`src/rtl/weight_fetch_if.sv`:
```
// Bundle of command, status, BRAM read-port and weight-stream signals
// shared by the weight fetch controller and its environment.
interface weight_fetch_if #(
  parameter int ADDR  = 16,
  parameter int WIDE  = 4,
  parameter int LEN_W = 16
);
  logic             start;
  logic [ADDR-1:0]  base_addr;
  logic [LEN_W-1:0] len;
  logic             abort;
  logic             busy;
  logic             done;
  logic [ADDR-1:0]  bram_addr;
  logic [WIDE-1:0]  bram_dout;
  logic [WIDE-1:0]  w_data;
  logic             w_valid;
  logic             w_ready;
  logic             w_last;

  // Controller side: drives the BRAM address and the weight stream.
  modport master (
    input  start, base_addr, len, abort, bram_dout, w_ready,
    output busy, done, bram_addr, w_data, w_valid, w_last
  );

  // Environment side: scheduler, BRAM and consumer.
  modport slave (
    output start, base_addr, len, abort, bram_dout, w_ready,
    input  busy, done, bram_addr, w_data, w_valid, w_last
  );
endinterface

```
`src/rtl/weight_fetch_ctrl.sv`:
```
// Weight fetch controller: turns (base, len) commands into BRAM reads and
// returns the weights as a valid/ready stream through a 2-entry FIFO.
module weight_fetch_ctrl #(
  parameter int ADDR  = 16,
  parameter int WIDE  = 4,
  parameter int LEN_W = 16
) (
  input  logic           clk,
  input  logic           rst_n,
  weight_fetch_if.master bus
);

  typedef enum logic [1:0] {
    IDLE  = 2'd0,
    FETCH = 2'd1,
    DRAIN = 2'd2,
    DONE  = 2'd3
  } state_t;

  state_t state_reg, state_next;

  logic [ADDR-1:0]  bram_addr_reg;
  logic [ADDR-1:0]  next_addr_reg;
  logic [LEN_W-1:0] len_reg;
  logic [LEN_W-1:0] issue_cnt_reg;
  logic             addr_vld_reg;
  logic             addr_last_reg;
  logic             rd_pend_reg;
  logic             pend_last_reg;
  logic [WIDE-1:0]  fifo_data_reg [2];
  logic             fifo_last_reg [2];
  logic             rd_ptr_reg;
  logic             wr_ptr_reg;
  logic [1:0]       count_reg;

  logic       valid;
  logic       head_last;
  logic       pop;
  logic       push;
  logic       issue;
  logic       issue_last;
  logic       cmd_accept;
  logic [1:0] occ;
  logic [1:0] wr_en;

  assign valid      = (count_reg != 2'd0);
  assign head_last  = fifo_last_reg[rd_ptr_reg];
  assign pop        = valid && bus.w_ready;
  // A pending word waits on the BRAM output while the FIFO is full; the
  // address is held then, so the BRAM keeps presenting the same word.
  assign push       = rd_pend_reg && ((count_reg != 2'd2) || pop);
  assign occ        = count_reg + {1'b0, rd_pend_reg};
  assign issue      = (state_reg == FETCH) && !bus.abort &&
                      (pop ? (occ <= 2'd2) : (occ <= 2'd1));
  assign issue_last = (issue_cnt_reg == (len_reg - LEN_W'(1)));
  assign cmd_accept = (state_reg == IDLE) && bus.start && !bus.abort;

  always_comb begin
    state_next = state_reg;
    if (bus.abort) begin
      state_next = IDLE;
    end else begin
      case (state_reg)
        IDLE:    if (bus.start) state_next = (bus.len == '0) ? DONE : FETCH;
        FETCH:   if (issue && issue_last) state_next = DRAIN;
        DRAIN:   if (pop && head_last) state_next = DONE;
        DONE:    state_next = IDLE;
        default: state_next = IDLE;
      endcase
    end
  end

  always_ff @(posedge clk or negedge rst_n) begin
    if (!rst_n) begin
      state_reg     <= IDLE;
      bram_addr_reg <= '0;
      next_addr_reg <= '0;
      len_reg       <= '0;
      issue_cnt_reg <= '0;
      addr_vld_reg  <= 1'b0;
      addr_last_reg <= 1'b0;
      rd_pend_reg   <= 1'b0;
      pend_last_reg <= 1'b0;
      rd_ptr_reg    <= 1'b0;
      wr_ptr_reg    <= 1'b0;
      count_reg     <= 2'd0;
    end else begin
      state_reg <= state_next;
      if (cmd_accept) begin
        next_addr_reg <= bus.base_addr;
        len_reg       <= bus.len;
        issue_cnt_reg <= '0;
      end
      if (issue) begin
        bram_addr_reg <= next_addr_reg;
        next_addr_reg <= next_addr_reg + ADDR'(1);
        issue_cnt_reg <= issue_cnt_reg + LEN_W'(1);
      end
      if (bus.abort) begin
        addr_vld_reg  <= 1'b0;
        addr_last_reg <= 1'b0;
        rd_pend_reg   <= 1'b0;
        pend_last_reg <= 1'b0;
        rd_ptr_reg    <= 1'b0;
        wr_ptr_reg    <= 1'b0;
        count_reg     <= 2'd0;
      end else begin
        addr_vld_reg  <= issue;
        addr_last_reg <= issue && issue_last;
        if (addr_vld_reg) begin
          rd_pend_reg   <= 1'b1;
          pend_last_reg <= addr_last_reg;
        end else if (push) begin
          rd_pend_reg   <= 1'b0;
        end
        if (push) wr_ptr_reg <= ~wr_ptr_reg;
        if (pop)  rd_ptr_reg <= ~rd_ptr_reg;
        case ({push, pop})
          2'b10:   count_reg <= count_reg + 2'd1;
          2'b01:   count_reg <= count_reg - 2'd1;
          default: count_reg <= count_reg;
        endcase
      end
    end
  end

  genvar gi;
  generate
    for (gi = 0; gi < 2; gi++) begin : g_slot
      assign wr_en[gi] = push && !bus.abort && (wr_ptr_reg == 1'(gi));

      always_ff @(posedge clk or negedge rst_n) begin
        if (!rst_n) begin
          fifo_data_reg[gi] <= '0;
          fifo_last_reg[gi] <= 1'b0;
        end else if (wr_en[gi]) begin
          fifo_data_reg[gi] <= bus.bram_dout;
          fifo_last_reg[gi] <= pend_last_reg;
        end
      end
    end
  endgenerate

  assign bus.busy      = (state_reg != IDLE);
  assign bus.done      = (state_reg == DONE);
  assign bus.bram_addr = bram_addr_reg;
  assign bus.w_data    = fifo_data_reg[rd_ptr_reg];
  assign bus.w_valid   = valid;
  assign bus.w_last    = valid && head_last;

endmodule

```
`src/flat_wrapper.sv`:
```
// flat-port wrapper written by rule: the top's interface ports become plain ports
module weight_fetch_ctrl_flat 
#(
  parameter int ADDR  = 16,
  parameter int WIDE  = 4,
  parameter int LEN_W = 16
)
  (clk, rst_n, bus_start, bus_base_addr, bus_len, bus_abort, bus_bram_dout, bus_w_ready, bus_busy, bus_done, bus_bram_addr, bus_w_data, bus_w_valid, bus_w_last);
  weight_fetch_if #(.ADDR(ADDR), .WIDE(WIDE), .LEN_W(LEN_W)) bus_i ();
  input  logic clk;
  input  logic rst_n;
  input wire logic [$bits(bus_i.start)-1:0] bus_start;
  input wire logic [$bits(bus_i.base_addr)-1:0] bus_base_addr;
  input wire logic [$bits(bus_i.len)-1:0] bus_len;
  input wire logic [$bits(bus_i.abort)-1:0] bus_abort;
  input wire logic [$bits(bus_i.bram_dout)-1:0] bus_bram_dout;
  input wire logic [$bits(bus_i.w_ready)-1:0] bus_w_ready;
  output wire logic [$bits(bus_i.busy)-1:0] bus_busy;
  output wire logic [$bits(bus_i.done)-1:0] bus_done;
  output wire logic [$bits(bus_i.bram_addr)-1:0] bus_bram_addr;
  output wire logic [$bits(bus_i.w_data)-1:0] bus_w_data;
  output wire logic [$bits(bus_i.w_valid)-1:0] bus_w_valid;
  output wire logic [$bits(bus_i.w_last)-1:0] bus_w_last;
  assign bus_i.start = bus_start;
  assign bus_i.base_addr = bus_base_addr;
  assign bus_i.len = bus_len;
  assign bus_i.abort = bus_abort;
  assign bus_i.bram_dout = bus_bram_dout;
  assign bus_i.w_ready = bus_w_ready;
  assign bus_busy = bus_i.busy;
  assign bus_done = bus_i.done;
  assign bus_bram_addr = bus_i.bram_addr;
  assign bus_w_data = bus_i.w_data;
  assign bus_w_valid = bus_i.w_valid;
  assign bus_w_last = bus_i.w_last;
  weight_fetch_ctrl #(.ADDR(ADDR), .WIDE(WIDE), .LEN_W(LEN_W)) u_core (.clk(clk), .rst_n(rst_n), .bus(bus_i));
endmodule
```
`config.mk`:
```
export PLATFORM = ihp-sg13g2
export DESIGN_NAME = weight_fetch_ctrl_flat
export DESIGN_NICKNAME = d
export VERILOG_FILES = /design/src/rtl/weight_fetch_if.sv /design/src/rtl/weight_fetch_ctrl.sv /design/src/flat_wrapper.sv
export SDC_FILE = /design/constraint.sdc
export NUM_CORES = 1
export LEC_CHECK = 0
export ABC_AREA = 1
export ABC_CLOCK_PERIOD_IN_PS = 1900
export BUFFER_PORTS_ARGS = -buffer_cell sg13g2_buf_2
export CAP_MARGIN = 30
export CORE_ASPECT_RATIO = 0.7
export CORE_MARGIN = 25
export CORE_UTILIZATION = 33
export DETAILED_ROUTE_END_ITERATION = 12
export PLACE_DENSITY_LB_ADDON = 0.2
export SYNTH_ARGS = -nofsm -noshare
export SYNTH_HDL_FRONTEND = slang
export SYNTH_SLANG_ARGS = --single-unit
```
`constraint.sdc`:
```
create_clock -name clk -period 1.9 [get_ports clk]
set_input_delay 0.285 -clock clk [delete_from_list [all_inputs] [get_ports clk]]
set_output_delay 0.285 -clock clk [all_outputs]
set_load 0.02 [all_outputs]
```
==> results of run 1 <==
-- cell usage after synthesis --
master    number
a21o_1         6
mux2_1         8
nand3b_1       1
nor2b_2        1
buf_4          2
and3_1         1
nor2_2        10
nand4_1        4
buf_1         18
inv_1         83
nor4_2         1
or3_1          1
or4_1          3
dfrbpq_1      84
nor4_1         4
a21oi_1       23
nand3_1       36
xnor2_1       16
a22oi_1        9
a221oi_1       2
o21ai_1       72
and2_1         2
nor2b_1        5
nand2b_1       8
nand2_2       12
nor2_1        28
xor2_1         1
nand2_1       99
nor3_2         2
nor3_1        12
-- cells in the final DEF (no fill, tap or decap), types with 9 or more instances in the layout --
cell	n
nand2_1	95
inv_1	93
dfrbpq_1	80
o21ai_1	72
buf_2	68
buf_1	58
nand3_1	36
nor2_1	25
a21oi_1	23
xnor2_1	16
nand2_2	16
buf_16	16
nor2_2	13
nor3_1	11
a22oi_1	9
-- area by class of cell --
class / instances / area, um^2 / area share
Sequential cell: 84 / 4120 / 0.416
Multi-Input combinational cell: 367 / 3470 / 0.351
Inverter: 83 / 455 / 0.0460
Clock inverter: 12 / 65.3 / 0.00659
Clock buffer: 17 / 749 / 0.0757
Timing Repair Buffer: 126 / 1040 / 0.105
-- power groups by stage --
| stage | sequential [mW] | combinational, mW | clock, mW |
|---|---|---|---|
| 2_1_floorplan | 3.56 | 1.14 | 0 |
| 3_3_place_gp | 3.53 | 1.70 | 0 |
| 3_5_place_dp | 3.55 | 1.73 | 0 |
| 4_1_cts | 3.53 | 1.74 | 1.91 |
| 5_1_grt | 3.59 | 1.98 | 1.98 |
| 6_report | 3.53 | 1.75 | 1.87 |
-- worst max-delay path by stage --
stage / slack [ns] / depth (start not counted) / endpoint / start
after floorplan: 0.31 / 16 / u_core.state_reg[1] / u_core.len_reg[0]
after global placement: 0.16 / 14 / u_core.next_addr_reg[15] / u_core.next_addr_reg[0]
after detailed placement: 0.13 / 14 / u_core.next_addr_reg[15] / u_core.next_addr_reg[0]
after CTS: 0.11 / 14 / u_core.next_addr_reg[15] / u_core.next_addr_reg[0]
after global routing: -0.12 / 16 / u_core.state_reg[1] / u_core.len_reg[0]
final: 0.09 / 15 / u_core.state_reg[1] / u_core.len_reg[0]
-- stage by stage --
| step | power, mW | util | hold slack (ns) | TNS, ns | area, um^2 |
|---|---|---|---|---|---|
| 2_1_floorplan | 4.70 | - | 0.260 | 0 | 8150 |
| 3_3_place_gp | 5.23 | 0.370 | 0.271 | 0 | 8890 |
| 3_5_place_dp | 5.27 | 0.370 | 0.274 | 0 | 8890 |
| 4_1_cts | 7.17 | 0.403 | 0.146 | 0 | 9710 |
| 5_1_grt | 7.55 | 0.412 | 0.143 | -0.172 | 9900 |
| 6_report | 7.14 | 0.412 | 0.162 | 0 | 9900 |
-- metal layers --
metal	vias up	global-route usage	part of all wire
Metal1	2142	-	-
Metal3	26	0.0892	0.47
Metal5	-	0	0
Metal4	0	0	0.0053
Metal2	1738	0.116	0.53
-- worst max-delay path, delay by kind of cell, from the launching register on --
kind / cells / cell delay (ns)
AND/OR/NAND/NOR: 13 / 1.28
buffers and inverters: 2 / 0.22
flip-flops: 1 / 0.20
-- what timing repair did --
item,in CTS,in global routing
setup buffers,0,19
gates resized for setup,0,17
setup endpoints to repair,0,8
hold endpoints to repair,0,0
-- kinds of logic (layout without fill, tap and decap cells) --
family | after synthesis | count (layout) | synth area share
simple gates | 230 | 230 | 0.241
compound gates | 112 | 112 | 0.131
buf+inv | 103 | 238 | 0.0750
flops | 84 | 84 | 0.505
xor+xnor | 17 | 17 | 0.0303
mux | 8 | 8 | 0.0178
==> flow_summary.json, run 1 <==
{
  "crit_path_start_kind": "flip-flop",
  "path_clk_slew_ns": 0.03,
  "critical_path_peak_fanout": 5,
  "synth_area_leader_cell": "dfrbpq_1",
  "fillers": 1542,
  "synthDominantCellAreaShare": 0.505,
  "power.clock.fraction": 0.261,
  "fp-row-count": 34,
  "finalWeightedCongestion": 0.488,
  "timing.final.crit_period_ns": 1.81,
  "swShare": 0.264,
  "cts_sinks": 84,
  "postRouteAntennaNets": 0,
  "final_nets": 720,
  "ys_ff_latch": 84,
  "hold_path.class": "in -> reg",
  "die_area_um2": 43200,
  "residual_drc": 0,
  "arrival_ns": 1.99,
  "switching_power_mw": 1.88,
  "setup-violations-final": 0,
  "regToRegEndpoint": "u_core.state_reg[1]",
  "grt_first_pass_wirelength_um": 26000,
  "relSlewSlack": 0.885,
  "antenna_found_initial": 0,
  "finalWorstSetupSlack_ns": 0.0871,
  "vias": 3906,
  "pwr_density_cell_nw_per_um2": 721,
  "synthTopCellsByArea": "dfrbpq_1 50%, nand2_1 8.8%, o21ai_1 8.0%, inv_1 5.5%, nand3_1 4.0%",
  "share_comb_of_total_power": 0.244,
  "clock_tree.root_cell": "buf_8",
  "final_cells": 689,
  "critical_path.slowest_cell": "dfrbpq_2",
  "max-clock-path-buffers": 2,
  "critPathRequiredTime_ns": 2.08,
  "grt_max_degree": 17,
  "syn-cell-area_um2": 8150,
  "vdd_drop_max_uv": 10600,
  "fmax_mhz": 552,
  "clock_tree.htree_level_count": 4,
  "start_util": 0.339,
  "metal2_wire_length_um": 8580,
  "dp_worst_setup_slack_ns": 0.126,
  "worst_pin_slew_ns": 0.287,
  "ys.warnings.count": 1,
  "antennaDiodeCount": 0,
  "pins_over_their_fanout_limit": 1,
  "post_route_cells_drive_above_1_share": 0.184,
  "drt-initial-drc-count": 100,
  "gr-usage-all-layers": 0.0507,
  "metal3_length_um": 7660,
  "r2r_setup_slack_ns": 0.09,
  "min-delay-start": "bus_len[5]",
  "place.detailed.hpwl_um": 12700,
  "hold-path-cell-count": 3,
  "p_leak_nw": 930,
  "routed-wl-metal4_um": 86,
  "share_seq_of_total_power": 0.494,
  "cts_buffer_count": 17,
  "placedCellCount": 641,
  "numPortBuffers": 64,
  "tapcell.inserted": 0,
  "cts_tree": "built",
  "number_of_violations_of_the_max_capacitance_limit": 0,
  "wl_per_cell_um": 23.7,
  "critPathMaxStageDelay_ns": 0.20,
  "fin_skew_ns": 0.00519,
  "route.detailed.vias_per_inst": 5.67,
  "design.core.area_um2": 24100,
  "violations": "max-fanout violations",
  "dieWidth_um": 238,
  "setup.worst_path.class": "reg -> reg",
  "first_global_vias": 4186,
  "report.final.slew_viol_count": 0,
  "status": "complete, but fails checks",
  "finalWirelength_um": 16300,
  "hold_buffers": 0,
  "ff2ff_path_depth": 15,
  "global_route.overflow_total": 0,
  "syn2layout_area_growth_pct": 21.5,
  "dieHeight_um": 182,
  "io-pin-count": 65,
  "ys_seq_area_frac": 0.505,
  "first_pass_iters": 4,
  "unrepaired_setup_endpoints_after_global_routing": "yes",
  "syn_nets": 595,
  "clock_latency_ns": 0.30,
  "netlist_instances": 554,
  "rr_startpoint": "u_core.len_reg[0]",
  "end_kind": "flip-flop",
  "period_utilization_post_route": 0.954,
  "power_report.internal_total_mw": 5.26,
  "netlist-cell-type-count": 30,
  "final_hold_viol_count": 0,
  "critical_path.cell_chain": "nor2_2 -> nand4_1 -> nor3_2 -> nand4_1 -> buf_2 -> nor3_2 -> buf_1 -> nand4_1 -> nand3_1 -> nand2_2 -> nor2_2 -> nand2_2 -> nand2_2 -> nand3_1 -> nand2_1",
  "timing.hold.worst_endpoint": "u_core.len_reg[5]",
  "synth_area_per_cell_um2": 14.7
}
(Power assumes the default switching activity.)
==> inputs of run 2 (changes only) <==
--- a/config.mk
+++ b/config.mk
@@ -11,7 +11,7 @@
 export CAP_MARGIN = 30
 export CORE_ASPECT_RATIO = 0.7
 export CORE_MARGIN = 25
-export CORE_UTILIZATION = 33
+export CORE_UTILIZATION = 35
 export DETAILED_ROUTE_END_ITERATION = 12
 export PLACE_DENSITY_LB_ADDON = 0.2
 export SYNTH_ARGS = -nofsm -noshare
==> flow_summary.json, run 2 (same netlist as run 1, synthesis figures left out) <==
{
  "die_area_um2": 41300,
  "setup_tns_ns": 0,
  "setup.worst_path.class": "reg -> reg",
  "arrival_ns": 1.92,
  "final_nets": 714,
  "placedCellCount": 641,
  "grt_first_pass_wirelength_um": 25500,
  "syn2layout_area_growth_pct": 20.9,
  "power_mw": 7.15,
  "numPortBuffers": 64,
  "hold_path.class": "in -> reg",
  "report.final.slew_viol_count": 0,
  "gr-usage-all-layers": 0.0532,
  "timing.final.crit_period_ns": 1.75,
  "crit_path_start_kind": "flip-flop",
  "violations": "max-fanout violations",
  "status": "complete, but fails checks",
  "cts_sinks": 84,
  "post-route-util": 0.434,
  "io-pin-count": 65,
  "worst_pin_slew_ns": 0.231,
  "dieWidth_um": 232,
  "cts_tree": "built",
  "tapcell.inserted": 0,
  "dieHeight_um": 178,
  "critical_path_peak_fanout": 3,
  "grt_max_degree": 17,
  "metal3_length_um": 7780,
  "antenna_found_initial": 0,
  "end_kind": "flip-flop",
  "cts_buffer_count": 17,
  "post_route_cells_drive_above_1_share": 0.179,
  "postRouteAntennaNets": 0,
  "finalWirelength_um": 16100,
  "design.core.area_um2": 22700,
  "setup-violations-final": 0,
  "mostFrequentLayoutCells": "98 x nand2_1, 94 x inv_1, 82 x dfrbpq_1",
  "leading_cell_type_in_the_layout_fill_and_taps_excluded": "nand2_1",
  "fp-row-count": 33,
  "vias": 3886,
  "relSlewSlack": 0.908,
  "start_util": 0.359,
  "finalWeightedCongestion": 0.505,
  "metal2_wire_length_um": 8250,
  "first_pass_iters": 4,
  "first_global_vias": 4216,
  "place.detailed.hpwl_um": 12600,
  "pins_over_their_fanout_limit": 1,
  "fmax_mhz": 570,
  "number_of_violations_of_the_max_capacitance_limit": 0,
  "drt-initial-drc-count": 111,
  "fin_skew_ns": 0.00613,
  "final_hold_viol_count": 0,
  "clock_latency_ns": 0.30,
  "critPathRequiredTime_ns": 2.06,
  "routed-wl-metal4_um": 94,
  "wl_per_cell_um": 23.6,
  "max-clock-path-buffers": 2,
  "antennaDiodeCount": 0,
  "final_cells": 683,
  "clock_tree.root_cell": "buf_8",
  "path_clk_slew_ns": 0.03,
  "clock_tree.htree_level_count": 4,
  "pwr_density_cell_nw_per_um2": 725,
  "vdd_drop_max_uv": 12900,
  "p_leak_nw": 850,
  "residual_drc": 0,
  "period_utilization_post_route": 0.924,
  "route.detailed.vias_per_inst": 5.69,
  "global_route.overflow_total": 0
}
==> run 2: cell types whose count changed in the layout (fill, tap and decap cells not counted), moves of 2 or more <==
cell      before  now
nand2_1       95   98
buf_2         68   70
buf_8          1    3
dfrbpq_2       4    2
dfrbpq_1      80   82
buf_1         58   48
nand2_2       16   13
==> run 2: final cells by class <==
type                       count  area [um^2]
clock buffer                  17          749
clock inverter                12         65.3
fill                        1417        12800
inverter                      83          454
multi-input combinational    367         3440
sequential                    84         4120
timing repair buffer         120         1030
==> run 2: repair_timing <==
action,4_1_cts,5_1_grt
setup endpoints to repair,1,5
setup buffers,1,12
pin swaps,1,6
hold buffers,0,0
endpoints found under the hold margin,0,0
resized for setup,0,8
==> run 2: routing by layer <==
| layer | up-vias | global-route usage | part of all wire |
|---|---|---|---|
| Metal2 | 1748 | 0.122 | 0.51 |
| Metal3 | 18 | 0.0937 | 0.48 |
| Metal5 | - | 0 | 0 |
| Metal1 | 2120 | - | - |
| Metal4 | 0 | 0 | 0.0058 |
==> run 2: per-stage QoR <==
| stage | setup slack, ns | hold WS [ns] | cell area [um^2] |
|---|---|---|---|
| final | 0.145 | 0.159 | 9860 |
| after global routing | -0.0367 | 0.138 | 9860 |
| after CTS | 0.0474 | 0.135 | 9750 |
| after detailed placement | 0.0211 | 0.271 | 8930 |
| after global placement | 0.101 | 0.271 | 8930 |
| after floorplan | 0.305 | 0.260 | 8150 |
==> run 2: final timing paths <==
path | from | endpoint | slack, ns | cells past startpoint
max | u_core.next_addr_reg[0] | u_core.next_addr_reg[15] | 0.15 | 14
min | bus_len[13] | u_core.len_reg[13] | 0.16 | 3
max reg2reg | u_core.next_addr_reg[0] | u_core.next_addr_reg[15] | 0.15 | 14
min reg2reg | u_core.addr_last_reg | u_core.pend_last_reg | 0.28 | 2
max in group asynchronous | rst_n | u_core.len_reg[10] | 1.18 | 3
min in group asynchronous | rst_n | u_core.bus.bram_addr[3] | 0.25 | 1
==> run 2: critical path, stage by stage (launching register included) <==
cell and delay, ns:
dfrbpq_1 0.20, nand2_2 0.07, inv_1 0.06, nand2_2 0.07, nor2_2 0.09, nand3_1 0.17, nor2_2 0.11, nand2_2 0.08
nor4_2 0.15, nand3_1 0.16, nand2b_2 0.16, buf_1 0.09, nor2_1 0.06, a21oi_1 0.06, a22oi_1 0.09
==> run 2: power breakdown <==
group | internal [mW] | total (mW) | switching, mW
Clock | 1.28 | 1.87 | 0.593
Sequential | 3.26 | 3.53 | 0.269
Combinational | 0.725 | 1.75 | 1.03
Total | 5.26 | 7.15 | 1.89
==> inputs of run 3 (changes only) <==
--- a/config.mk
+++ b/config.mk
@@ -9,11 +9,11 @@
 export ABC_CLOCK_PERIOD_IN_PS = 1900
 export BUFFER_PORTS_ARGS = -buffer_cell sg13g2_buf_2
 export CAP_MARGIN = 30
-export CORE_ASPECT_RATIO = 0.7
 export CORE_MARGIN = 25
 export CORE_UTILIZATION = 35
 export DETAILED_ROUTE_END_ITERATION = 12
 export PLACE_DENSITY_LB_ADDON = 0.2
+export SLEW_MARGIN = 20
 export SYNTH_ARGS = -nofsm -noshare
 export SYNTH_HDL_FRONTEND = slang
 export SYNTH_SLANG_ARGS = --single-unit
==> flow_summary.json, run 3 (same netlist as run 1, synthesis figures left out) <==
{
  "share_seq_of_total_power": 0.495,
  "grt_busiest_layer": "Metal2",
  "power_report.internal_total_mw": 5.25,
  "dieWidth_um": 203,
  "vdd_drop_max_uv": 10300,
  "post_route_cells_drive_above_1_share": 0.184,
  "residual_drc": 0,
  "fmax_mhz": 566,
  "number_of_violations_of_the_max_capacitance_limit": 0,
  "end_kind": "flip-flop",
  "grt_first_pass_wirelength_um": 25700,
  "finalWeightedCongestion": 0.535,
  "setup.worst_path.class": "reg -> reg",
  "first_global_vias": 4158,
  "swShare": 0.263,
  "period_utilization_post_route": 0.930,
  "fillers": 1411,
  "gr-usage-all-layers": 0.0536,
  "fin_skew_ns": 0.00211,
  "numPortBuffers": 64,
  "status": "complete, but fails checks",
  "leading_cell_type_in_the_layout_fill_and_taps_excluded": "nand2_1",
  "antennaDiodeCount": 0,
  "pwr_density_cell_nw_per_um2": 720,
  "critical_path.slowest_cell": "dfrbpq_1",
  "relSlewSlack": 0.876,
  "hold_path.class": "in -> reg",
  "crit_path_start_kind": "flip-flop",
  "clock_tree.htree_level_count": 4,
  "timing.final.crit_period_ns": 1.77,
  "critPathRequiredTime_ns": 2.07,
  "io-pin-count": 65,
  "cts_buffer_count": 17,
  "wl_per_cell_um": 23.5,
  "timing.critical_path.buf_inv": 1,
  "finalWirelength_um": 16200,
  "violations": "max-fanout violations",
  "final_nets": 722,
  "path_clk_slew_ns": 0.03,
  "final_cells": 691,
  "grt_max_degree": 17,
  "timing.critical_path.max_delay_family": "simple AND/OR/NAND/NOR gates",
  "pins_over_their_fanout_limit": 1,
  "clock_latency_ns": 0.30,
  "route.detailed.vias_per_inst": 5.73,
  "die_area_um2": 41100,
  "tapcell.inserted": 0,
  "critPathMaxStageDelay_ns": 0.21,
  "share_comb_of_total_power": 0.244,
  "syn2layout_area_growth_pct": 21.5,
  "final_hold_viol_count": 0,
  "max-clock-path-buffers": 2,
  "dp_worst_setup_slack_ns": 0.0877,
  "dieHeight_um": 203,
  "finalWorstSetupSlack_ns": 0.133,
  "fp-row-count": 39,
  "critical_path.cell_chain": "nand2_2 -> inv_1 -> nand2_2 -> nor2_2 -> nand3_1 -> nor2_2 -> nand2_2 -> nor4_2 -> nand3_1 -> nand2b_2 -> nand2b_1 -> nand3_1 -> and2_1 -> a22oi_1",
  "mostFrequentLayoutCells": "96 x nand2_1, 90 x inv_1, 80 x dfrbpq_1",
  "place.detailed.hpwl_um": 12600,
  "use_metal4": 0,
  "switching_power_mw": 1.87,
  "critical_path_peak_fanout": 4,
  "placedCellCount": 641,
  "cts_sinks": 84,
  "p_leak_nw": 828,
  "cts_tree": "built",
  "global_route.usage.metal2": 0.128,
  "report.final.slew_viol_count": 0,
  "first_pass_iters": 4,
  "globalRoutemetal3Util": 0.0901,
  "vias": 3962,
  "design.core.area_um2": 22400,
  "postRouteAntennaNets": 0,
  "drt-initial-drc-count": 170,
  "arrival_ns": 1.94,
  "clock_tree.root_cell": "buf_8",
  "setup-violations-final": 0,
  "antenna_found_initial": 0,
  "global_route.overflow_total": 0,
  "worst_pin_slew_ns": 0.310,
  "start_util": 0.363,
  "hold_ws_ns": 0.157,
  "power.clock.fraction": 0.261,
  "post-route-util": 0.441
}
==> run 3: changes by cell type in the layout (fill, tap and decap cells not counted) <==
| cell | delta |
|---|---|
| inv_1 | -4 |
| buf_8 | -2 |
| dfrbpq_2 | +2 |
| buf_1 | +12 |
| nor2_1 | -1 |
| dfrbpq_1 | -2 |
| nand2_2 | +2 |
| inv_2 | +4 |
| buf_2 | -2 |
| nor2_2 | +1 |
| nand2_1 | -2 |
==> run 3: layout make-up <==
type | instances | area, um^2 | area share
multi-input combinational | 367 | 3450 | 0.349
inverter | 83 | 461 | 0.0465
clock inverter | 12 | 65.3 | 0.00660
sequential | 84 | 4120 | 0.416
timing repair buffer | 128 | 1050 | 0.106
clock buffer | 17 | 749 | 0.0757
==> run 3: final timing paths <==
path                                          from                       end  slack, ns  cells past startpoint
max in group asynchronous                    rst_n        u_core.len_reg[10]       1.11                      3
hold / removal                         bus_len[12]        u_core.len_reg[12]       0.16                      3
setup reg to reg           u_core.next_addr_reg[1]  u_core.next_addr_reg[15]       0.13                     14
hold reg to reg               u_core.addr_last_reg      u_core.pend_last_reg       0.28                      2
min in group asynchronous                    rst_n   u_core.issue_cnt_reg[7]       0.25                      1
setup / recovery           u_core.next_addr_reg[1]  u_core.next_addr_reg[15]       0.13                     14
==> run 3: through the flow <==
stage	power, mW	area, um^2	TNS (ns)
2_1_floorplan	4.70	8150	0
3_3_place_gp	5.24	8890	0
3_5_place_dp	5.27	8890	0
4_1_cts	7.16	9700	0
5_1_grt	7.53	9900	-0.0261
6_report	7.13	9900	0
==> run 3: repair_timing <==
action                                  CTS  global route
resized for setup                         0            18
setup buffers                             0            21
endpoints found under the setup margin    0             7
hold buffers                              0             0
==> run 3: metal layers <==
metal | vias to the layer above | routed length (um)
Metal1 | 2141 | -
Metal2 | 1772 | 8570
Metal3 | 49 | 7430
Metal5 | - | 0
Metal4 | 0 | 226
==> run 3: power by group through the flow <==
stage,clock network (mW),registers (mW),logic [mW]
global route,1.98,3.59,1.97
global placement,0,3.53,1.71
floorplan,0,3.56,1.14
finish,1.86,3.53,1.74
detailed placement,0,3.54,1.73
CTS,1.90,3.52,1.74
==> run 3: worst reg2reg max path, stage delays in order (launching register included) <==
cell and delay (ns):
dfrbpq_1 0.21, nand2_2 0.07, inv_1 0.06, nand2_2 0.07, nor2_2 0.09, nand3_1 0.14
nor2_2 0.09, nand2_2 0.08, nor4_2 0.19, nand3_1 0.18, nand2b_2 0.17, nand2b_1 0.11
nand3_1 0.05, and2_1 0.09, a22oi_1 0.04
